This run uses the ASAP7 PDK with modified .lib files. The gates' delay, capacitance and power values were changed, so the results differ from those of the original ASAP7. The other PDK files (.lef, .gds, wire RC) are unchanged.

$ cat config.mk
export PLATFORM = asap7
export DESIGN_NAME = guess_solver
export DESIGN_NICKNAME = d
export VERILOG_FILES = /design/src/rtl/guess_solver.sv
export SDC_FILE = /design/constraint.sdc
export NUM_CORES = 1
export LEC_CHECK = 0
export BUFFER_PORTS_ARGS = -buffer_cell BUFx2_ASAP7_75t_R
export CAP_MARGIN = 20
export CORE_UTILIZATION = 55
export CORNER = TC
export DETAILED_ROUTE_END_ITERATION = 8
export HOLD_SLACK_MARGIN = 8.0
export PLACE_DENSITY_LB_ADDON = 0.15
export SLEW_MARGIN = 25
export SYNTH_ARGS = -nofsm -noshare
export SYNTH_HDL_FRONTEND = slang
export SYNTH_SLANG_ARGS = --single-unit
export TC_NLDM_LIB_FILES = /design/modified/asap7sc7p5t_AO_RVT_TT_nldm_211120.lib /design/modified/asap7sc7p5t_INVBUF_RVT_TT_nldm_220122.lib /design/modified/asap7sc7p5t_OA_RVT_TT_nldm_211120.lib /design/modified/asap7sc7p5t_SIMPLE_RVT_TT_nldm_211120.lib /design/modified/asap7sc7p5t_SEQ_RVT_TT_nldm_220123.lib
$ cat constraint.sdc
# times in ps, capacitances in fF
create_clock -name clk -period 348 [get_ports clk]
set_clock_uncertainty 20 [all_clocks]
set_input_delay 104.4 -clock clk [delete_from_list [all_inputs] [get_ports clk]]
set_output_delay 104.4 -clock clk [all_outputs]
set_load 1 [all_outputs]
$ cat src/rtl/guess_solver.sv
// Automatic binary-search player for the number-guessing game.
// It drives guesses into the game datapath and reads back the compare flags.
//
// state | meaning
// IDLE  | waiting for i_start after reset
// GUESS | o_submit strobe; compare flags sampled, range narrowed
// CHECK | datapath counter settled; decide whether to stop or guess again
// DONE  | result held until the next i_start
module guess_solver #(
   parameter int W     = 8,
   parameter int CNT_W = 4
) (
   input  logic             clk,
   input  logic             reset,
   input  logic             i_start,
   input  logic             i_over,
   input  logic             i_under,
   input  logic             i_equal,
   input  logic             i_out_of_guesses,
   output logic [W-1:0]     o_guess,
   output logic             o_submit,
   output logic             o_busy,
   output logic             o_done,
   output logic             o_found,
   output logic             o_error,
   output logic [CNT_W-1:0] o_num_guesses
);

   typedef enum logic [1:0] {IDLE, GUESS, CHECK, DONE} state_t;

   state_t           state, state_n;
   logic [W-1:0]     lo, hi, lo_n, hi_n;
   logic             found, error, found_n, error_n;
   logic [CNT_W-1:0] count, count_n;
   logic [W:0]       sum;

   // Extra bit keeps the midpoint correct when lo + hi exceeds the W-bit range
   assign sum     = {1'b0, lo} + {1'b0, hi};
   assign o_guess = sum[W:1];

   assign o_submit      = (state == GUESS);
   assign o_busy        = (state == GUESS) || (state == CHECK);
   assign o_done        = (state == DONE);
   assign o_found       = (state == DONE) && found;
   assign o_error       = (state == DONE) && error;
   assign o_num_guesses = count;

   always_ff @(posedge clk or posedge reset) begin
      if (reset) begin
         state <= IDLE;
         lo    <= '0;
         hi    <= '1;
         found <= 1'b0;
         error <= 1'b0;
         count <= '0;
      end else begin
         state <= state_n;
         lo    <= lo_n;
         hi    <= hi_n;
         found <= found_n;
         error <= error_n;
         count <= count_n;
      end
   end

   always_comb begin
      state_n = state;
      lo_n    = lo;
      hi_n    = hi;
      found_n = found;
      error_n = error;
      count_n = count;
      case (state)
         IDLE, DONE: begin
            if (i_start) begin
               lo_n    = '0;
               hi_n    = '1;
               found_n = 1'b0;
               error_n = 1'b0;
               count_n = '0;
               state_n = i_out_of_guesses ? DONE : GUESS;
            end
         end
         GUESS: begin
            count_n = (count == '1) ? count : count + CNT_W'(1);
            state_n = CHECK;
            if ({i_over, i_under, i_equal} == 3'b001) begin
               lo_n    = o_guess;
               hi_n    = o_guess;
               found_n = 1'b1;
            end else if ({i_over, i_under, i_equal} == 3'b100) begin
               // Guess already at the low bound yet reported high: contradiction
               if (o_guess == lo) error_n = 1'b1;
               else               hi_n    = o_guess - W'(1);
            end else if ({i_over, i_under, i_equal} == 3'b010) begin
               if (o_guess == hi) error_n = 1'b1;
               else               lo_n    = o_guess + W'(1);
            end else begin
               error_n = 1'b1;
            end
         end
         CHECK: begin
            if (found || error || i_out_of_guesses) state_n = DONE;
            else                                    state_n = GUESS;
         end
         default: state_n = IDLE;
      endcase
   end

endmodule

$ cat asap7_excerpts/config.mk
# Some lines of asap7/config.mk
# The design's config.mk overrides what is set with ?=.
export DONT_USE_CELLS          = *x1p*_ASAP7* *xp*_ASAP7*
export DONT_USE_CELLS          += SDF* ICG*
export MIN_ROUTING_LAYER       ?= M2
export MIN_CLK_ROUTING_LAYER   ?= M4
export MAX_ROUTING_LAYER       ?= M7
$ cat asap7_excerpts/tech.lef
# Some lines of asap7/lef/asap7_tech_1x_201209.lef
LAYER M1
  TYPE ROUTING ;
  DIRECTION VERTICAL ;
  PITCH 0.036 ;
  WIDTH 0.018 ;
END M1
LAYER M2
  TYPE ROUTING ;
  DIRECTION HORIZONTAL ;
  WIDTH 0.018 ;
  PITCH 0.045 0.036 ;
END M2
LAYER M3
  TYPE ROUTING ;
  DIRECTION VERTICAL ;
  PITCH 0.036 ;
  WIDTH 0.018 ;
END M3
LAYER M4
  TYPE ROUTING ;
  DIRECTION HORIZONTAL ;
  PITCH 0.048 ;
  WIDTH 0.024 ;
END M4
LAYER M5
  TYPE ROUTING ;
  DIRECTION VERTICAL ;
  PITCH 0.048 ;
  WIDTH 0.024 ;
END M5
LAYER M6
  TYPE ROUTING ;
  DIRECTION HORIZONTAL ;
  PITCH 0.064 ;
  WIDTH 0.032 ;
END M6
LAYER M7
  TYPE ROUTING ;
  DIRECTION VERTICAL ;
  PITCH 0.064 ;
  WIDTH 0.032 ;
  TYPE ROUTING ;
  DIRECTION VERTICAL ;
END M7
# Some lines of asap7/lef/asap7sc7p5t_28_R_1x_220121a.lef
SITE asap7sc7p5t
  CLASS CORE ;
  SIZE 0.054 BY 0.270 ;
END asap7sc7p5t
$ cat asap7_excerpts/setRC.tcl
# Some lines of asap7/setRC.tcl
# Resistance in kohm and capacitance in fF, per um of wire. Final timing uses extracted values instead.
set_layer_rc -layer M2 -resistance 4.62311E-02 -capacitance 1.84542E-01
set_layer_rc -layer M3 -resistance 3.63251E-02 -capacitance 1.53955E-01
set_layer_rc -layer M4 -resistance 2.03083E-02 -capacitance 1.89434E-01
set_layer_rc -layer M5 -resistance 1.93005E-02 -capacitance 1.71593E-01
set_layer_rc -layer M6 -resistance 1.18619E-02 -capacitance 1.76146E-01
set_layer_rc -layer M7 -resistance 1.25311E-02 -capacitance 1.47030E-01
set_wire_rc -signal -resistance 3.23151E-02 -capacitance 1.73323E-01
set_wire_rc -clock -resistance 5.13971E-02 -capacitance 1.44549E-01
$ cat asap7_excerpts/modified/cells.lib
/* modified .lib: these are not the original PDK's values */
/* An excerpt, not the whole library; the values are the modified ones that the flow read. It holds,
   for a selection of cell families, the type with the most instances after synthesis (run 1). Some
   cells of the worst setup path after layout (run 1) are included. Delay tables are given for some
   arcs of that path, cut to the rows and columns near its slews and loads. Where several tables fit
   an arc's edges, the slowest sets its delay; tables that set no delay on this path are left out.
   Further tables are examples, with their first few index points only. All files have the units and
   conditions of the first. Everything else is left out. */
/* /design/modified/asap7sc7p5t_AO_RVT_TT_nldm_211120.lib (modified) */
library (asap7sc7p5t_AO_RVT_TT_nldm_211120) {
  delay_model : table_lookup;
  capacitive_load_unit (1,ff);
  leakage_power_unit : "1pW";
  time_unit : "1ps";
  voltage_unit : "1V";
  nom_voltage : 0.7;
  lu_table_template (delay_template_7x7_x1) {
    variable_1 : input_net_transition;
    variable_2 : total_output_net_capacitance;
  }
  cell (AO21x1_ASAP7_75t_R) {
    area : 0.08748;
    leakage_power () {
      value : 291.199;
    }
    pin (Y) {
      direction : output;
      function : "(A1 * A2) + (B)";
    }
    pin (A1) {
      direction : input;
      capacitance : 0.500422;
      rise_capacitance : 0.500422;
      fall_capacitance : 0.492731;
    }
    pin (A2) {
      direction : input;
      capacitance : 0.513018;
      rise_capacitance : 0.513018;
      fall_capacitance : 0.512649;
    }
    pin (B) {
      direction : input;
      capacitance : 0.513663;
      rise_capacitance : 0.508059;
      fall_capacitance : 0.513663;
    }
  }
  cell (AO221x1_ASAP7_75t_R) {
    area : 0.1458;
    pin (Y) {
      direction : output;
      function : "(A1 * A2) + (B1 * B2) + (C)";
      timing () {
        related_pin : "B1";
        timing_sense : positive_unate;
        timing_type : combinational;
        when : "(A1 * !A2 * B2 * !C)";
        cell_fall (delay_template_7x7_x1) {
          index_1 ("10, 20, 40");
          index_2 ("0.72, 1.44, 2.88");
          values ( \
            "16.3206, 18.3978, 21.8364", \
            "17.866, 19.9409, 23.3792", \
            "21.2246, 23.3318, 26.7402" \
          );
        }
      }
    }
    pin (A1) {
      direction : input;
      capacitance : 0.424719;
      rise_capacitance : 0.418429;
      fall_capacitance : 0.424719;
    }
    pin (A2) {
      direction : input;
      capacitance : 0.393845;
      rise_capacitance : 0.391853;
      fall_capacitance : 0.393845;
    }
    pin (B1) {
      direction : input;
      capacitance : 0.466052;
      rise_capacitance : 0.465881;
      fall_capacitance : 0.466052;
    }
    pin (B2) {
      direction : input;
      capacitance : 0.436459;
      rise_capacitance : 0.436459;
      fall_capacitance : 0.431465;
    }
    pin (C) {
      direction : input;
      capacitance : 0.433492;
      rise_capacitance : 0.427727;
      fall_capacitance : 0.433492;
    }
  }
}
/* /design/modified/asap7sc7p5t_INVBUF_RVT_TT_nldm_220122.lib (modified) */
library (asap7sc7p5t_INVBUF_RVT_TT_nldm_211120) {
  lu_table_template (delay_template_7x7_x1) {
    variable_1 : input_net_transition;
    variable_2 : total_output_net_capacitance;
  }
  cell (BUFx2_ASAP7_75t_R) {
    area : 0.0729;
    leakage_power () {
      value : 276.945;
    }
    pin (Y) {
      direction : output;
      function : "A";
    }
    pin (A) {
      direction : input;
      capacitance : 0.395366;
      rise_capacitance : 0.395366;
      fall_capacitance : 0.39533;
    }
  }
  cell (BUFx3_ASAP7_75t_R) {
    area : 0.08748;
    pin (Y) {
      direction : output;
      function : "A";
      timing () {
        related_pin : "A";
        timing_sense : positive_unate;
        timing_type : combinational;
        cell_rise (delay_template_7x7_x1) {
          index_1 ("5, 10, 20, 40");
          index_2 ("1.44, 2.88, 5.76");
          values ( \
            "9.50826, 11.0007, 13.6179", \
            "10.607, 12.0919, 14.7075", \
            "12.6476, 14.1178, 16.7158", \
            "15.8888, 17.4028, 20.0443" \
          );
        }
      }
    }
    pin (A) {
      direction : input;
      capacitance : 0.465897;
      rise_capacitance : 0.465897;
      fall_capacitance : 0.465879;
    }
  }
  cell (INVx1_ASAP7_75t_R) {
    area : 0.04374;
    leakage_power () {
      value : 63.4369;
    }
    pin (Y) {
      direction : output;
      function : "!A";
    }
    pin (A) {
      direction : input;
      capacitance : 0.533138;
      rise_capacitance : 0.533138;
      fall_capacitance : 0.532896;
    }
  }
  cell (INVx2_ASAP7_75t_R) {
    area : 0.05832;
    pin (Y) {
      direction : output;
      function : "!A";
      timing () {
        related_pin : "A";
        timing_sense : negative_unate;
        timing_type : combinational;
        cell_rise (delay_template_7x7_x1) {
          index_1 ("10, 20");
          index_2 ("1.44, 2.88");
          values ( \
            "7.53421, 10.1805", \
            "10.0743, 13.4855" \
          );
        }
      }
    }
    pin (A) {
      direction : input;
      capacitance : 1.02582;
      rise_capacitance : 1.02582;
      fall_capacitance : 1.02478;
    }
  }
}
/* /design/modified/asap7sc7p5t_OA_RVT_TT_nldm_211120.lib (modified) */
library (asap7sc7p5t_OA_RVT_TT_nldm_211120) {
  lu_table_template (delay_template_7x7_x1) {
    variable_1 : input_net_transition;
    variable_2 : total_output_net_capacitance;
  }
  power_lut_template (power_template_7x7_x1) {
    variable_1 : input_transition_time;
    variable_2 : total_output_net_capacitance;
  }
  cell (OA211x2_ASAP7_75t_R) {
    area : 0.11664;
    leakage_power () {
      value : 340.659;
    }
    pin (Y) {
      direction : output;
      function : "(A1 * B * C) + (A2 * B * C)";
      internal_power () {
        related_pin : "C";
        when : "(!A1 * A2 * B)";
        rise_power (power_template_7x7_x1) {
          index_1 ("5, 10, 20");
          index_2 ("1.44, 2.88, 5.76");
          values ( \
            "0.162381, 0.167715, 0.17453", \
            "0.160681, 0.166135, 0.173417", \
            "0.159469, 0.164505, 0.17135" \
          );
        }
      }
    }
    pin (A1) {
      direction : input;
      capacitance : 0.458806;
      rise_capacitance : 0.454136;
      fall_capacitance : 0.458806;
    }
    pin (A2) {
      direction : input;
      capacitance : 0.485894;
      rise_capacitance : 0.485652;
      fall_capacitance : 0.485894;
    }
    pin (B) {
      direction : input;
      capacitance : 0.370183;
      rise_capacitance : 0.370183;
      fall_capacitance : 0.364296;
    }
    pin (C) {
      direction : input;
      capacitance : 0.380187;
      rise_capacitance : 0.380187;
      fall_capacitance : 0.372105;
    }
  }
  cell (OAI21x1_ASAP7_75t_R) {
    area : 0.11664;
    pin (Y) {
      direction : output;
      function : "(!A1 * !A2) + (!B)";
      timing () {
        related_pin : "A1";
        timing_sense : negative_unate;
        timing_type : combinational;
        cell_fall (delay_template_7x7_x1) {
          index_1 ("5, 10, 20");
          index_2 ("1.44, 2.88, 5.76");
          values ( \
            "7.8289, 11.1548, 17.7254", \
            "8.75968, 12.1177, 18.7159", \
            "10.3979, 13.984, 20.6681" \
          );
        }
      }
    }
    pin (A1) {
      direction : input;
      capacitance : 1.04566;
      rise_capacitance : 1.04566;
      fall_capacitance : 1.03123;
    }
    pin (A2) {
      direction : input;
      capacitance : 0.895347;
      rise_capacitance : 0.895347;
      fall_capacitance : 0.895277;
    }
    pin (B) {
      direction : input;
      capacitance : 1.17565;
      rise_capacitance : 1.17364;
      fall_capacitance : 1.17565;
    }
  }
}
/* /design/modified/asap7sc7p5t_SIMPLE_RVT_TT_nldm_211120.lib (modified) */
library (asap7sc7p5t_SIMPLE_RVT_TT_nldm_211120) {
  lu_table_template (delay_template_7x7_x1) {
    variable_1 : input_net_transition;
    variable_2 : total_output_net_capacitance;
  }
  power_lut_template (power_template_7x7_x1) {
    variable_1 : input_transition_time;
    variable_2 : total_output_net_capacitance;
  }
  cell (AND3x1_ASAP7_75t_R) {
    area : 0.08748;
    leakage_power () {
      value : 131.996;
    }
    pin (Y) {
      direction : output;
      function : "(A * B * C)";
      timing () {
        related_pin : "A";
        timing_sense : positive_unate;
        timing_type : combinational;
        cell_rise (delay_template_7x7_x1) {
          index_1 ("5, 10, 20");
          index_2 ("0.72, 1.44, 2.88");
          values ( \
            "18.8368, 22.0896, 27.6526", \
            "19.9511, 23.2447, 28.7438", \
            "22.416, 25.6148, 31.1681" \
          );
        }
      }
    }
    pin (A) {
      direction : input;
      capacitance : 0.418726;
      rise_capacitance : 0.418262;
      fall_capacitance : 0.418726;
    }
    pin (B) {
      direction : input;
      capacitance : 0.392641;
      rise_capacitance : 0.392641;
      fall_capacitance : 0.384182;
    }
    pin (C) {
      direction : input;
      capacitance : 0.392126;
      rise_capacitance : 0.392126;
      fall_capacitance : 0.382887;
    }
  }
  cell (FAx1_ASAP7_75t_R) {
    area : 0.20412;
    leakage_power () {
      value : 538.96;
    }
    pin (CON) {
      direction : output;
      function : "(!A * !B) + (!A * !CI) + (!B * !CI)";
      timing () {
        related_pin : "A";
        timing_sense : negative_unate;
        timing_type : combinational;
        when : "(B * !CI)";
        cell_rise (delay_template_7x7_x1) {
          index_1 ("5, 10, 20, 40");
          index_2 ("0.72, 1.44");
          values ( \
            "17.875, 23.1185", \
            "19.3639, 24.6575", \
            "22.0281, 27.3151", \
            "26.7861, 32.2841" \
          );
        }
      }
    }
    pin (SN) {
      direction : output;
      function : "(A * B * !CI) + (A * !B * CI) + (!A * B * CI) + (!A * !B * !CI)";
    }
    pin (A) {
      direction : input;
      capacitance : 1.4433;
      rise_capacitance : 1.4404;
      fall_capacitance : 1.4433;
    }
    pin (B) {
      direction : input;
      capacitance : 1.5774;
      rise_capacitance : 1.57673;
      fall_capacitance : 1.5774;
    }
    pin (CI) {
      direction : input;
      capacitance : 1.18062;
      rise_capacitance : 1.17892;
      fall_capacitance : 1.18062;
    }
  }
  cell (NAND2x1_ASAP7_75t_R) {
    area : 0.08748;
    leakage_power () {
      value : 229.001;
    }
    pin (Y) {
      direction : output;
      function : "(!A) + (!B)";
      timing () {
        related_pin : "B";
        timing_sense : negative_unate;
        timing_type : combinational;
        cell_rise (delay_template_7x7_x1) {
          index_1 ("5, 10, 20");
          index_2 ("0.72, 1.44, 2.88");
          values ( \
            "5.38816, 7.34886, 11.1002", \
            "6.50368, 8.4279, 12.1871", \
            "8.51738, 10.7391, 14.497" \
          );
        }
      }
    }
    pin (A) {
      direction : input;
      capacitance : 0.693128;
      rise_capacitance : 0.693128;
      fall_capacitance : 0.66778;
    }
    pin (B) {
      direction : input;
      capacitance : 0.693232;
      rise_capacitance : 0.69219;
      fall_capacitance : 0.693232;
    }
  }
  cell (NOR2x1_ASAP7_75t_R) {
    area : 0.08748;
    leakage_power () {
      value : 129.659;
    }
    pin (Y) {
      direction : output;
      function : "(!A * !B)";
      timing () {
        related_pin : "B";
        timing_sense : negative_unate;
        timing_type : combinational;
        cell_fall (delay_template_7x7_x1) {
          index_1 ("20, 40");
          index_2 ("1.44, 2.88");
          values ( \
            "16.1692, 21.655", \
            "21.3361, 28.5627" \
          );
        }
      }
    }
    pin (A) {
      direction : input;
      capacitance : 1.00136;
      rise_capacitance : 0.963743;
      fall_capacitance : 1.00136;
    }
    pin (B) {
      direction : input;
      capacitance : 1.01718;
      rise_capacitance : 1.01718;
      fall_capacitance : 1.01471;
    }
  }
  cell (OR3x1_ASAP7_75t_R) {
    area : 0.08748;
    leakage_power () {
      value : 255.857;
    }
    pin (Y) {
      direction : output;
      function : "(A) + (B) + (C)";
      timing () {
        related_pin : "A";
        timing_sense : positive_unate;
        timing_type : combinational;
        cell_rise (delay_template_7x7_x1) {
          index_1 ("5, 10, 20");
          index_2 ("0.72, 1.44, 2.88");
          values ( \
            "11.309, 13.9102, 18.8536", \
            "12.7333, 15.3297, 20.2808", \
            "15.1771, 17.7797, 22.7363" \
          );
        }
      }
    }
    pin (A) {
      direction : input;
      capacitance : 0.556018;
      rise_capacitance : 0.556018;
      fall_capacitance : 0.554047;
    }
    pin (B) {
      direction : input;
      capacitance : 0.519878;
      rise_capacitance : 0.509238;
      fall_capacitance : 0.519878;
    }
    pin (C) {
      direction : input;
      capacitance : 0.520147;
      rise_capacitance : 0.508515;
      fall_capacitance : 0.520147;
    }
  }
  cell (TIEHIx1_ASAP7_75t_R) {
    area : 0.04374;
    leakage_power () {
      value : 1.42924;
    }
    pin (H) {
      direction : output;
      function : "1";
    }
  }
  cell (XNOR2x2_ASAP7_75t_R) {
    area : 0.16038;
    leakage_power () {
      value : 527.478;
    }
    pin (Y) {
      direction : output;
      function : "(A * B) + (!A * !B)";
      timing () {
        related_pin : "B";
        timing_sense : negative_unate;
        timing_type : combinational;
        when : "!A";
        cell_fall (delay_template_7x7_x1) {
          index_1 ("5, 10, 20");
          index_2 ("2.88, 5.76");
          values ( \
            "32.4941, 37.6036", \
            "33.7409, 38.855", \
            "36.0194, 41.1267" \
          );
        }
      }
      internal_power () {
        related_pin : "B";
        when : "!A";
        rise_power (power_template_7x7_x1) {
          index_1 ("5, 10, 20");
          index_2 ("1.44, 2.88");
          values ( \
            "0.264433, 0.268666", \
            "0.262295, 0.266352", \
            "0.259147, 0.263204" \
          );
        }
      }
    }
    pin (A) {
      direction : input;
      capacitance : 0.719765;
      rise_capacitance : 0.716611;
      fall_capacitance : 0.719765;
    }
    pin (B) {
      direction : input;
      capacitance : 0.695858;
      rise_capacitance : 0.695858;
      fall_capacitance : 0.61847;
    }
  }
}
/* /design/modified/asap7sc7p5t_SEQ_RVT_TT_nldm_220123.lib (modified) */
library (asap7sc7p5t_SEQ_RVT_TT_nldm_220123) {
  lu_table_template (delay_template_7x7) {
    variable_1 : input_net_transition;
    variable_2 : total_output_net_capacitance;
  }
  power_lut_template (passive_power_template_7x1) {
    variable_1 : input_transition_time;
  }
  cell (DFFASRHQNx1_ASAP7_75t_R) {
    area : 0.37908;
    leakage_power () {
      value : 513.628;
    }
    pin (QN) {
      direction : output;
      function : "IQN";
      timing () {
        related_pin : "CLK";
        timing_sense : non_unate;
        timing_type : rising_edge;
        cell_rise (delay_template_7x7) {
          index_1 ("20, 40, 80");
          index_2 ("1.44, 2.88, 5.76");
          values ( \
            "46.1762, 52.5704, 63.1478", \
            "50.3486, 56.751, 67.3313", \
            "56.2755, 62.6779, 73.2581" \
          );
        }
      }
    }
    pin (CLK) {
      direction : input;
      capacitance : 0.328658;
      rise_capacitance : 0.328658;
      fall_capacitance : 0.327378;
      internal_power () {
        when : "(!D * !RESETN * !SETN * !QN)";
        rise_power (passive_power_template_7x1) {
          index_1 ("5, 10, 20");
          values ( \
            "0.170889, 0.169029, 0.165906" \
          );
        }
      }
    }
    pin (D) {
      direction : input;
      capacitance : 0.398792;
      rise_capacitance : 0.398792;
      fall_capacitance : 0.396716;
    }
    pin (RESETN) {
      direction : input;
      capacitance : 0.525251;
      rise_capacitance : 0.525251;
      fall_capacitance : 0.5235;
    }
    pin (SETN) {
      direction : input;
      capacitance : 0.766409;
      rise_capacitance : 0.76484;
      fall_capacitance : 0.766409;
    }
    ff (IQN,IQNN) {
      clear : "!SETN";
      clocked_on : "CLK";
      next_state : "!D";
      preset : "!RESETN";
    }
  }
}
Results with the modified .lib:
# Use of the excerpt's cells after synthesis (run 1)
# synth_cells_by_type
cell_type	count	total_area_um2
INVx1	29	1.268
DFFASRHQNx1	24	9.098
NAND2x1	22	1.925
AO21x1	20	1.750
AND3x1	19	1.662
OA211x2	17	1.983
OR3x1	15	1.312
XNOR2x2	14	2.245
NOR2x1	10	0.875
BUFx2	8	0.583
OAI21x1	7	0.816
BUFx3	5	0.437
AO221x1	4	0.583
FAx1	1	0.204
INVx2	1	0.058
TIEHIx1	1	0.044
types not in the excerpt (33)	135	17.686
total	332	42.530

# Cell delays on the worst setup path of the routed design (run 1)
# With extracted wires. A load is pins plus wire; the timer also models wire resistance, so a delay can differ from the table's value at that load.
# layout_path_start
kind	reg-to-output
launch_clock_arrival_ps	27.6
# layout_path_arcs
cell_type	pins	edge_in_out	input_wire_delay_ps	in_slew_ps	load_fF	arc_delay_ps	out_arrival_ps
DFFASRHQNx1	CLK -> QN	rise -> rise	0.0	21.9	1.92	48.6	76.1
NOR2x1	B -> Y	rise -> fall	0.3	23.5	1.53	17.4	93.9
FAx1	A -> CON	fall -> rise	0.1	19.3	0.55	20.6	114.5
BUFx3	A -> Y	rise -> rise	0.0	30.0	4.36	17.0	131.5
OAI21x1	A1 -> Y	rise -> fall	0.3	11.2	1.91	10.0	141.9
AO221x1	B1 -> Y	fall -> fall	0.1	15.1	1.97	20.3	162.3
NAND2x1	B -> Y	fall -> rise	0.4	12.5	0.83	7.3	169.9
XNOR2x2	B -> Y	rise -> fall	0.1	10.5	3.94	35.3	205.3
INVx2	A -> Y	fall -> rise	1.0	18.9	1.15	9.1	215.4
BUFx3	A -> Y	rise -> rise	0.1	9.5	1.26	10.3	225.7
# layout_path_end
t_arrival_ps	225.9
required_time_ps	223.6
setup_slack_ps	-2.3

Results with the modified .lib:
==> metrics.log, run 1 <==
INFO  metric ys_top_cells_by_area = DFFASRHQNx1, XNOR2x2, AOI21x1
INFO  metric synthesis.instances = 332
INFO  metric slowest_stage = DFFASRHQNx1
INFO  metric floorplan.die.width = 10.79 µm
INFO  metric status = finished with violations
INFO  metric utilization = 65.37%
INFO  metric final_max_slew_viol_count = 0
INFO  metric port-buffer-count = 23
INFO  metric setup.reg_to_reg.worst_slack = 11 ps
INFO  metric first_global_vias = 2,945
INFO  metric dieArea = 116.5 µm²
INFO  metric hold-worst-slack = 27.29 ps
INFO  metric detailroute.via_count = 3,362
INFO  metric critical_path_class = reg2out
INFO  metric hold_path_class = reg2reg
INFO  metric clock_tree_from_tritoncts = built
INFO  metric worst_path_most_repeated_cell = BUFx3
INFO  metric critPathArrivalTime = 226 ps
INFO  metric insertion_delay = 28 ps
INFO  metric drt_first_iter_violations = 90
INFO  metric post_synth_most_frequent_cells = INVx1, DFFASRHQNx1, NAND2x1
INFO  metric synth_top_flop_cell = DFFASRHQNx1
INFO  metric drv.max_cap_violation_count = 0
INFO  metric slew_headroom = 80.65%
INFO  metric setup_viol_count_final = 1
INFO  metric route.detailed.drc = 0
INFO  metric min_path_cells = 2
INFO  metric routedWlPerCell = 1.892 µm
INFO  metric detailed_place_hpwl = 701.2 µm
INFO  metric cp_cell_sequence = NOR2x1, FAx1, BUFx3, OAI21x1, AO221x1, NAND2x1, XNOR2x2, INVx2, BUFx3
INFO  metric setup_ws = -2.277 ps
INFO  metric htree_num_levels = 1
INFO  metric crit_start = hi[0]
INFO  metric r2r_end = error
INFO  metric critPathTopFamily = flip-flops
INFO  metric largest_area_contributor_in_the_synthesized_netlist = DFFASRHQNx1
INFO  metric synth.top_cell.area_share = 21.39%
INFO  metric antenna_violating_nets_post_route = 0
INFO  metric worst_path_largest_cell_delay = 49 ps
INFO  metric worstPathRequired = 224 ps
INFO  metric cts.root.buffer_cell = BUFx2
INFO  metric failed_checks = setup timing
INFO  metric buffers_plus_inverters_on_the_worst_setup_path = 3
INFO  metric final_design_area_no_fill = 49.41 µm²
INFO  metric tritoncts_num_sinks = 24
INFO  metric synthToLayoutAreaGrowth = 16.18%
INFO  metric grt_overflow = 0
INFO  metric cp-end-kind = primary output
INFO  metric clk_pin_slew = 22 ps
INFO  metric totalWireLength = 891 µm
INFO  metric synth.ff_latch_count = 24
INFO  metric final_hold_viol_count = 0
INFO  metric hold_buffers = 0
INFO  metric layout.nets = 417
INFO  metric postPlaceCellArea = 47.02 µm²
INFO  metric cp-start-kind = flop
INFO  metric antenna_cells_inserted = 0
INFO  metric synthDistinctLibCells = 49
INFO  metric synthesis.area_per_instance = 0.1281 µm²
INFO  metric io-pin-count = 24
INFO  metric post-route-period-util = 100.7%
INFO  metric most_frequent_cell_after_synthesis = INVx1
INFO  metric setup_repair_after_global_routing_missed_its_margin = yes
INFO  metric maximum_number_of_pins_on_one_net_before_global_route_repair = 25
INFO  metric dp_worst_setup_slack = 18.01 ps
INFO  metric syn-cell-area = 42.53 µm²
INFO  metric cp.depth = 9
INFO  metric vias_per_cell = 7.138
INFO  metric r2r_cells = 13
INFO  metric grt_first_pass_wirelength = 1394 µm
INFO  metric final.min_clock_period = 350.3 ps
INFO  metric worstReg2RegStart = hi[0]
INFO  metric core_area = 75.58 µm²
INFO  metric cp-endpoint = o_guess[5]
INFO  metric dr.pass1.iters = 4
INFO  metric yosys_warnings = 1
INFO  metric die_height = 10.79 µm
INFO  metric cts-root-to-sink-buffers = 2
INFO  metric clock.fmax = 2.855 GHz
INFO  metric ys_async_sr_fraction = 100.0%
INFO  metric gr-usage-all-layers = 9.327%
INFO  metric final_replace_weighted_congestion = 0.5951
INFO  metric final_layout_size_suffix_gt1_share = 41.52%
INFO  metric fraction_of_the_yosys_area_taken_by_sequential_cells = 21.39%
INFO  metric max_fo_critical_path = 5
INFO  metric fp-row-count = 32
INFO  metric filler_cell_count = 429
INFO  metric tightest_slew = 61.93 ps
INFO  metric initial_core_util = 56.27%
INFO  metric cts_buffers = 3
==> how the worst min path moves through the flow <==
stage,endpoint,slack (ps),startpoint
3_3_place_gp,lo[7],28,lo[7]
5_1_grt,lo[1],28,lo[1]
2_1_floorplan,lo[1],24,lo[1]
6_report,lo[1],27,lo[1]
4_1_cts,lo[3],25,lo[3]
3_5_place_dp,lo[1],28,lo[1]
==> layout by cell type (no fill, tap or decap), types with 4 or more instances in the layout <==
| cell type | n |
|---|---|
| XNOR2x2 | 14 |
| AOI211x1 | 4 |
| AND2x2 | 12 |
| OR3x1 | 15 |
| AND4x1 | 6 |
| AO221x1 | 4 |
| OA21x2 | 17 |
| OAI21x1 | 7 |
| NAND2x1 | 21 |
| AND3x1 | 19 |
| AO21x1 | 20 |
| OAI22x1 | 5 |
| XOR2x2 | 5 |
| OR2x2 | 7 |
| OR4x1 | 5 |
| INVx1 | 27 |
| AOI21x1 | 17 |
| BUFx3 | 48 |
| DFFASRHQNx1 | 24 |
| AOI22x1 | 4 |
| NOR2x1 | 10 |
| AOI221x1 | 5 |
| BUFx2 | 25 |
| XNOR2x1 | 10 |
| OA211x2 | 17 |
| TIEHIx1 | 24 |
| XOR2x1 | 4 |
==> area by class of cell <==
type	instances	area (µm²)	share of cell area, %
clock buffers	3	0.2187	0.4426
inverters	32	1.516	3.069
multi-input cells	253	29.71	60.14
flip-flops and latches	24	9.098	18.41
well taps	64	1.866	3.777
tie cells	24	1.050	2.125
repair buffers	71	5.949	12.04
==> per-layer routing <==
layer  track usage (%)  routed length, µm  vias up
M1                   -                  -     1291
M2               20.83                311     1854
M3               21.14                485      199
M4               1.248                 78       18
M5               1.481                 16        0
M6                   0                  0        0
M7                   0                  0        -
==> what timing repair did <==
item | 4_1_cts | 5_1_grt
setup buffers | 9 | 12
gates resized for setup | 2 | 3
pin swaps | 3 | 13
setup endpoints to repair | 3 | 5
==> flip-flops by register name (all words and copies together), names as in the netlist <==
signal,cells
lo,8
found,1
hi,8
error,1
state,2
o_num_guesses,4
==> metrics by stage <==
| stage | std cells | setup TNS [ps] |
|---|---|---|
| floorplan | 355 | 0 |
| global placement | 447 | 0 |
| detailed placement | 447 | 0 |
| CTS | 459 | -0.5241 |
| global route | 471 | -12.44 |
| finish | 471 | -2.277 |
==> kinds of logic (layout without fill, tap and decap cells) <==
family	after synthesis	count (layout)	share of synthesized area, %
compound gates	111	111	32.12
simple gates	108	108	23.79
buf+inv	54	106	9.188
xor+xnor	33	33	12.92
flops	24	24	21.39
fa+ha+maj	1	1	0.4799
other cells	1	24	0.1028
==> worst register-to-register path: stages (launching register included) <==
cell and delay [ps]:
DFFASRHQNx1 49, NOR2x1 18, FAx1 21, BUFx3 17, BUFx3 11, XNOR2x1 18, XNOR2x1 22, INVx3 12
XNOR2x2 25, AND4x1 26, AND5x2 36, AO21x2 17, AND3x1 21, OA21x2 16
Power of run 1 is not shown: default switching activity piles up to over one toggle a cycle in this logic, so the estimate is an artifact.
==> run 2: changes to the inputs <==
Settings changed: CELL_PAD_IN_SITES_DETAIL_PLACEMENT set to 1, CELL_PAD_IN_SITES_GLOBAL_PLACEMENT set to 1, CORE_UTILIZATION 55 to 49, PLACE_DENSITY set to 0.88, PLACE_DENSITY_LB_ADDON 0.15 to unset, RECOVER_POWER set to 100.
Results with the modified .lib:
==> run 2 against run 1 <==
The run still ends with setup timing unresolved. Setup slack improved by 1.6 ps. Global-route usage increased by 0.46 points. Clock-buffer cell count increased by 1. Critical path type unchanged. Die area increased by 9.9%. First-iteration DRC count increased by 4.4%. Utilization decreased by 5.6 points. Largest cell class unchanged. Maximum frequency increased by 0.45%. Sequential share of layout area decreased by 0.55 points. Register-to-register slack got worse by 11 ps. Via count increased by 11%. Highest routed layer unchanged. Critical path depth unchanged.
==> metrics.log, run 2 (same netlist as run 1, synthesis figures left out) <==
INFO  metric holdCritStartpoint = lo[1]
INFO  metric grt_overflow = 0 (unchanged)
INFO  metric failed_checks = setup timing
INFO  metric io-pin-count = 24 (unchanged)
INFO  metric setup_viol_count_final = 2 (+1)
INFO  metric dieArea = 128.1 µm² (+9.9%)
INFO  metric routedWlPerCell = 2.478 µm (+31%)
INFO  metric layout.nets = 435 (+4.3%)
INFO  metric multi_input_comb_area = 29.48 µm² (-0.78%)
INFO  metric postPlaceCellArea = 47.05 µm² (about the same)
INFO  metric routedLengthm2 = 400 µm (+29%)
INFO  metric final_replace_weighted_congestion = 0.5569 (-6.4%)
INFO  metric critPathArrivalTime = 224 ps (-2 ps)
INFO  metric maximum_number_of_pins_on_one_net_before_global_route_repair = 25 (unchanged)
INFO  metric max_fo_critical_path = 4 (-1)
INFO  metric critical_path_class = reg2out
INFO  metric setup_repair_after_global_routing_missed_its_margin = yes
INFO  metric setup_ws = -0.7233 ps (+1.554 ps)
INFO  metric final.min_clock_period = 348.7 ps (-1.554 ps)
INFO  metric synthToLayoutAreaGrowth = 19.75%
INFO  metric holdPathEnd = lo[1]
INFO  metric status = finished with violations
INFO  metric final_layout_size_suffix_gt1_share = 43.66% (+2.1 points)
INFO  metric fp-row-count = 34 (+6.3%)
INFO  metric post-route-period-util = 100.2% (-0.45 points)
INFO  metric port-buffer-count = 23 (unchanged)
INFO  metric filler_cell_count = 655 (+53%)
INFO  metric r2r_end = hi[5]
INFO  metric vias_per_cell = 7.557 (+5.9%)
INFO  metric final_design_area_no_fill = 50.93 µm² (+3.1%)
INFO  metric totalWireLength = 1224 µm (+37%)
INFO  metric cp-start-kind = flop
INFO  metric detailed_place_hpwl = 772.1 µm (+10%)
INFO  metric clk_pin_slew = 24 ps (+2 ps)
INFO  metric cts_buffers = 3 (unchanged)
INFO  metric leading_cell_types_in_the_layout_fill_and_taps_excluded = BUFx3, BUFx2, INVx1
INFO  metric hold_buffers = 0 (unchanged)
INFO  metric first_global_vias = 3,172 (+7.7%)
INFO  metric grt_first_pass_wirelength = 1572 µm (+13%)
INFO  metric initial_core_util = 49.88% (-6.4 points)
INFO  metric htree_num_levels = 1 (unchanged)
INFO  metric tritoncts_num_sinks = 24 (unchanged)
INFO  metric cp-end-kind = primary output
INFO  metric drt_first_iter_violations = 94 (+4.4%)
INFO  metric layout_commonest_cell = BUFx3
INFO  metric final_max_slew_viol_count = 0 (unchanged)
INFO  metric detailroute.via_count = 3,733 (+11%)
INFO  metric r2r_cells = 13 (unchanged)
INFO  metric gr-usage-all-layers = 9.791% (+0.46 points)
INFO  metric floorplan.die.width = 11.32 µm (+4.8%)
INFO  metric route.detailed.drc = 0 (unchanged)
INFO  metric tightest_slew = 63.34 ps (+1.415 ps)
INFO  metric clock_tree_from_tritoncts = built
INFO  metric worstPathRequired = 224 ps (about the same)
INFO  metric routed-wl-m3 = 673 µm (+39%)
INFO  metric register_area = 9.098 µm² (unchanged)
INFO  metric slew_headroom = 80.21% (-0.44 points)
INFO  metric worstReg2RegStart = lo[0]
INFO  metric cts.root.buffer_cell = BUFx2
INFO  metric final_hold_viol_count = 0 (unchanged)
INFO  metric drv.max_cap_violation_count = 0 (unchanged)
INFO  metric dr.pass1.iters = 4 (unchanged)
INFO  metric clock.fmax = 2.868 GHz (+0.45%)
INFO  metric cts-root-to-sink-buffers = 2 (unchanged)
INFO  metric antenna_violating_nets_post_route = 0 (unchanged)
INFO  metric die_height = 11.32 µm (+4.8%)
INFO  metric core_area = 85.26 µm² (+13%)
INFO  metric m4_wirelength = 121 µm (+55%)
INFO  metric antenna_cells_inserted = 0 (unchanged)
INFO  metric insertion_delay = 30 ps (+2 ps)
INFO  metric min_path_cells = 2 (unchanged)
INFO  metric setup.reg_to_reg.worst_slack = -0.7 ps (-11 ps)
INFO  metric hold_path_class = reg2reg
-- run 2: layer usage --
| layer | GRT usage, % | share of wire [%] | up-vias |
|---|---|---|---|
| M2 | 22.18 | 33 | 2109 |
| M3 | 21.70 | 55 | 262 |
| M1 | - | - | 1331 |
| M7 | 0 | 0 | - |
| M4 | 1.574 | 9.9 | 31 |
| M6 | 0 | 0 | 0 |
| M5 | 1.765 | 2.4 | 0 |
-- run 2: metrics by stage --
stage	hold WS, ps	setup WS [ps]	TNS [ps]	cells	utilization (%)
4_1_cts	29.63	0.06704	0	465	56.81
6_report	30.26	-0.7233	-1.417	494	59.73
5_1_grt	30.80	-7.718	-58.52	494	59.73
3_5_place_dp	30.26	16.22	0	450	55.18
3_3_place_gp	27.79	23.27	0	450	55.18
2_1_floorplan	23.62	9.382	0	355	-
-- run 2: timing repair --
action	CTS	global route
pin swaps	5	20
setup buffers	11	29
gates resized for setup	2	2
endpoints found under the setup margin	3	7
-- run 2: how the worst max path moves through the flow --
stage / from / endpoint / slack (ps)
after floorplan: hi[1] / lo[7] / 9
after CTS: hi[0] / o_guess[5] / 0.07
after global routing: lo[0] / hi[5] / -8
after global placement: hi[1] / o_guess[5] / 23
final: lo[0] / o_guess[5] / -0.7
after detailed placement: hi[1] / error / 16
-- run 2: worst max-delay path: stages, from the launching register on --
cell         delay [ps]
DFFASRHQNx1          48
NOR2x1               18
FAx1                 22
BUFx3                17
OAI21x1               9
AO221x1              19
NAND2x1               8
XNOR2x2              33
INVx2                 9
BUFx3                10
-- run 2: area by class of cell --
| cell class | instances | area share (%) |
|---|---|---|
| multi-input cells | 253 | 57.89 |
| flip-flops and latches | 24 | 17.86 |
| repair buffers | 89 | 14.54 |
| well taps | 68 | 3.894 |
| inverters | 32 | 2.977 |
| tie cells | 24 | 2.061 |
| clock buffers | 4 | 0.7730 |
Power of run 2 is left out for the same reason.
==> run 3: changes to the inputs <==
Settings changed: ABC_AREA set to 1, CORE_UTILIZATION 49 to 48, PLACE_DENSITY 0.88 to 0.87, RECOVER_POWER 100 to 50.
Results with the modified .lib:
==> run 3 against run 2 <==
The flow now finishes without violations. Die area is 1.5% higher. Utilization fell by 3.9 points. Sequential cell count stayed put. Register-to-register slack better by 54 ps. Wire length shrank 31%. Synthesized cell count up 8.4%. Non-clock buffer count shrank 53. Critical path depth rose by 2. Final cell count fell by 1.6%. Highest routed layer unchanged.
==> metrics.log, run 3 <==
INFO  metric cts_buffers = 3 (unchanged)
INFO  metric cts-root-to-sink-buffers = 2 (unchanged)
INFO  metric critPathArrivalTime = 212 ps (-12 ps)
INFO  metric grt_overflow = 0 (unchanged)
INFO  metric filler_cell_count = 693 (+5.8%)
INFO  metric setup_total_negative_slack = 0 ps (+1.417 ps)
INFO  metric setup_viol_count_final = 0 (-2)
INFO  metric hold_path_class = reg2reg
INFO  metric dr.pass1.iters = 3 (-1)
INFO  metric max_fo_critical_path = 5 (+1)
INFO  metric cp-start-kind = flop
INFO  metric worstPathRequired = 224 ps (about the same)
INFO  metric tightest_slew = 101.1 ps (+37.75 ps)
INFO  metric postPlaceCellArea = 46.82 µm² (-0.50%)
INFO  metric initial_core_util = 49.49% (-0.39 points)
INFO  metric layout.nets = 427 (-1.8%)
INFO  metric drt_first_iter_violations = 16 (-83%)
INFO  metric post_synth_most_frequent_cells = NAND2x1, INVx1, NAND2x2
INFO  metric htree_num_levels = 1 (unchanged)
INFO  metric clk_pin_slew = 25 ps (about the same)
INFO  metric route.detailed.drc = 0 (unchanged)
INFO  metric design_power_total = 0.0009160 W
INFO  metric most_frequent_cell_after_synthesis = NAND2x1
INFO  metric synth_top_flop_cell = DFFASRHQNx1
INFO  metric port-buffer-count = 23 (unchanged)
INFO  metric clock_tree_from_tritoncts = built
INFO  metric final_layout_size_suffix_gt1_share = 27.03% (-17 points)
INFO  metric routedWlPerCell = 1.749 µm (-29%)
INFO  metric grt_first_pass_wirelength = 1400 µm (-11%)
INFO  metric first_global_vias = 3,083 (-2.8%)
INFO  metric worst_vdd_drop = 4.932 mV
INFO  metric synthToLayoutAreaGrowth = 12.88%
INFO  metric die_height = 11.40 µm (+0.77%)
INFO  metric final_replace_weighted_congestion = 0.5443 (-2.3%)
INFO  metric setup.reg_to_reg.worst_slack = 53 ps (+54 ps)
INFO  metric insertion_delay = 30 ps (about the same)
INFO  metric critical_path_class = reg2out
INFO  metric p_leak = 70.14 nW
INFO  metric antenna_cells_inserted = 0 (unchanged)
INFO  metric synthDistinctLibCells = 33 (-33%)
INFO  metric ys_top_cells_by_area = NAND2x1, DFFASRHQNx1, NAND2x2
INFO  metric setup_repair_after_global_routing_missed_its_margin = no
INFO  metric register_area = 9.098 µm² (unchanged)
INFO  metric final.min_clock_period = 336.9 ps (-11.83 ps)
INFO  metric antenna_violating_nets_post_route = 0 (unchanged)
INFO  metric leading_cell_types_in_the_layout_fill_and_taps_excluded = NAND2x1, INVx1, NAND2x2
INFO  metric syn-cell-area = 42.44 µm² (-0.21%)
INFO  metric largest_area_contributor_in_the_synthesized_netlist = NAND2x1
INFO  metric tritoncts_num_sinks = 24 (unchanged)
INFO  metric post-route-period-util = 96.81% (-3.4 points)
INFO  metric worstReg2RegStart = hi[0]
INFO  metric slew_headroom = 68.41% (-12 points)
INFO  metric r2r_end = lo[3]
INFO  metric final_design_area_no_fill = 47.91 µm² (-5.9%)
INFO  metric final_max_slew_viol_count = 0 (unchanged)
INFO  metric maximum_number_of_pins_on_one_net_before_global_route_repair = 16 (-36%)
INFO  metric ys_async_sr_fraction = 100.0% (unchanged)
INFO  metric yosys_warnings = 1 (unchanged)
INFO  metric hold_buffers = 0 (unchanged)
INFO  metric cp-end-kind = primary output
INFO  metric synth.ff_latch_count = 24 (unchanged)
INFO  metric dieArea = 130.0 µm² (+1.5%)
INFO  metric drv.max_cap_violation_count = 0 (unchanged)
INFO  metric r2r_cells = 16 (+3)
INFO  metric gr-usage-all-layers = 8.035% (-1.8 points)
INFO  metric io-pin-count = 24 (unchanged)
INFO  metric cp-endpoint = o_guess[6]
INFO  metric vias_per_cell = 6.156 (-19%)
INFO  metric core_area = 85.76 µm² (+0.58%)
INFO  metric layout_commonest_cell = NAND2x1
INFO  metric floorplan.die.width = 11.40 µm (+0.77%)
INFO  metric crit_start = lo[1]
INFO  metric cts.root.buffer_cell = BUFx2
INFO  metric synthesis.instances = 360 (+8.4%)
INFO  metric multi_input_comb_area = 29.17 µm² (-1.0%)
INFO  metric status = completed
INFO  metric final_hold_viol_count = 0 (unchanged)
INFO  metric detailroute.via_count = 2,992 (-20%)
INFO  metric power.density = 19,120 nW/µm²
INFO  metric synthesis.area_per_instance = 0.1179 µm² (-8.0%)
INFO  metric synth.top_cell.area_share = 21.64% (+0.25 points)
INFO  metric fp-row-count = 34 (unchanged)
INFO  metric clock.fmax = 2.968 GHz (+3.5%)
INFO  metric detailed_place_hpwl = 699.4 µm (-9.4%)
INFO  metric fraction_of_the_yosys_area_taken_by_sequential_cells = 21.44% (+0.044 points)
INFO  metric totalWireLength = 850 µm (-31%)
run 3: kinds of logic after synthesis:
kind of cell	after synthesis	share of synthesized area (%)
adders and majority gates	1	0.4809
AOI/OAI and AO/OA	66	17.42
xor gates and xnor gates	5	1.889
buffers and inverters	69	9.722
and+or+nand+nor	194	48.95
other	1	0.1031
DFF	24	21.44
run 3: worst max-delay path, cell delays in order, from the launching register on:
cell	delay [ps]
DFFASRHQNx1	59
INVx4	13
NAND2x1	9
NAND2x1	8
NAND2x1	9
NAND2x2	8
NAND3x1	11
NAND2x1	6
NAND2x1	13
NAND2x2	11
INVx1	18
BUFx2	15
run 3: final cells by class:
cell class	instances	area share, %
sequential	24	18.99
tie	24	2.191
clock inverter	1	0.1522
clock buffer	3	0.4565
multi-input combinational	266	60.89
inverter	64	7.334
tap	68	4.139
timing repair buffer	36	5.843
run 3: worst min-delay path by stage:
stage / start / to / slack (ps) / cells after the start
2_1_floorplan: error / error / 22 / 1
3_3_place_gp: found / found / 24 / 1
3_5_place_dp: found / found / 24 / 1
4_1_cts: found / found / 24 / 1
5_1_grt: found / found / 25 / 1
6_report: found / found / 23 / 1
run 3: metrics by stage:
step | hold WS (ps) | cells | utilization [%] | setup slack (ps)
floorplan | 21.58 | 383 | - | 48.80
global placement | 24.34 | 473 | 54.59 | 27.56
detailed placement | 24.31 | 473 | 54.59 | 16.72
CTS | 23.50 | 481 | 55.34 | 1.198
global route | 24.93 | 486 | 55.87 | 1.974
finish | 23.32 | 486 | 55.87 | 11.11
run 3: what timing repair did:
action	in CTS	in global routing
resized for setup	0	3
setup buffers	4	5
pin swaps	1	2
endpoints found under the setup margin	4	2
gates cloned	0	0
run 3: report_power, final:
group | internal [W] | leakage (nW) | switching [W]
combinational | 0.000249 | 62.4 | 0.000510
clock | 0.00000694 | 0.511 | 0.0000239
sequential | 0.0000809 | 7.21 | 0.0000451
run 3: metal layers:
layer | share of wire (%) | global-route usage, % | up-vias | wire length (µm)
M7 | 0 | 0 | - | 0
M6 | 0 | 0 | 0 | 0
M5 | 1.9 | 1.368 | 0 | 16
M4 | 5.9 | 1.082 | 19 | 50
M3 | 54 | 18.38 | 97 | 457
M2 | 38 | 17.59 | 1665 | 327
M1 | - | - | 1211 | -
Note: power is estimated with default switching activity, not from simulation.
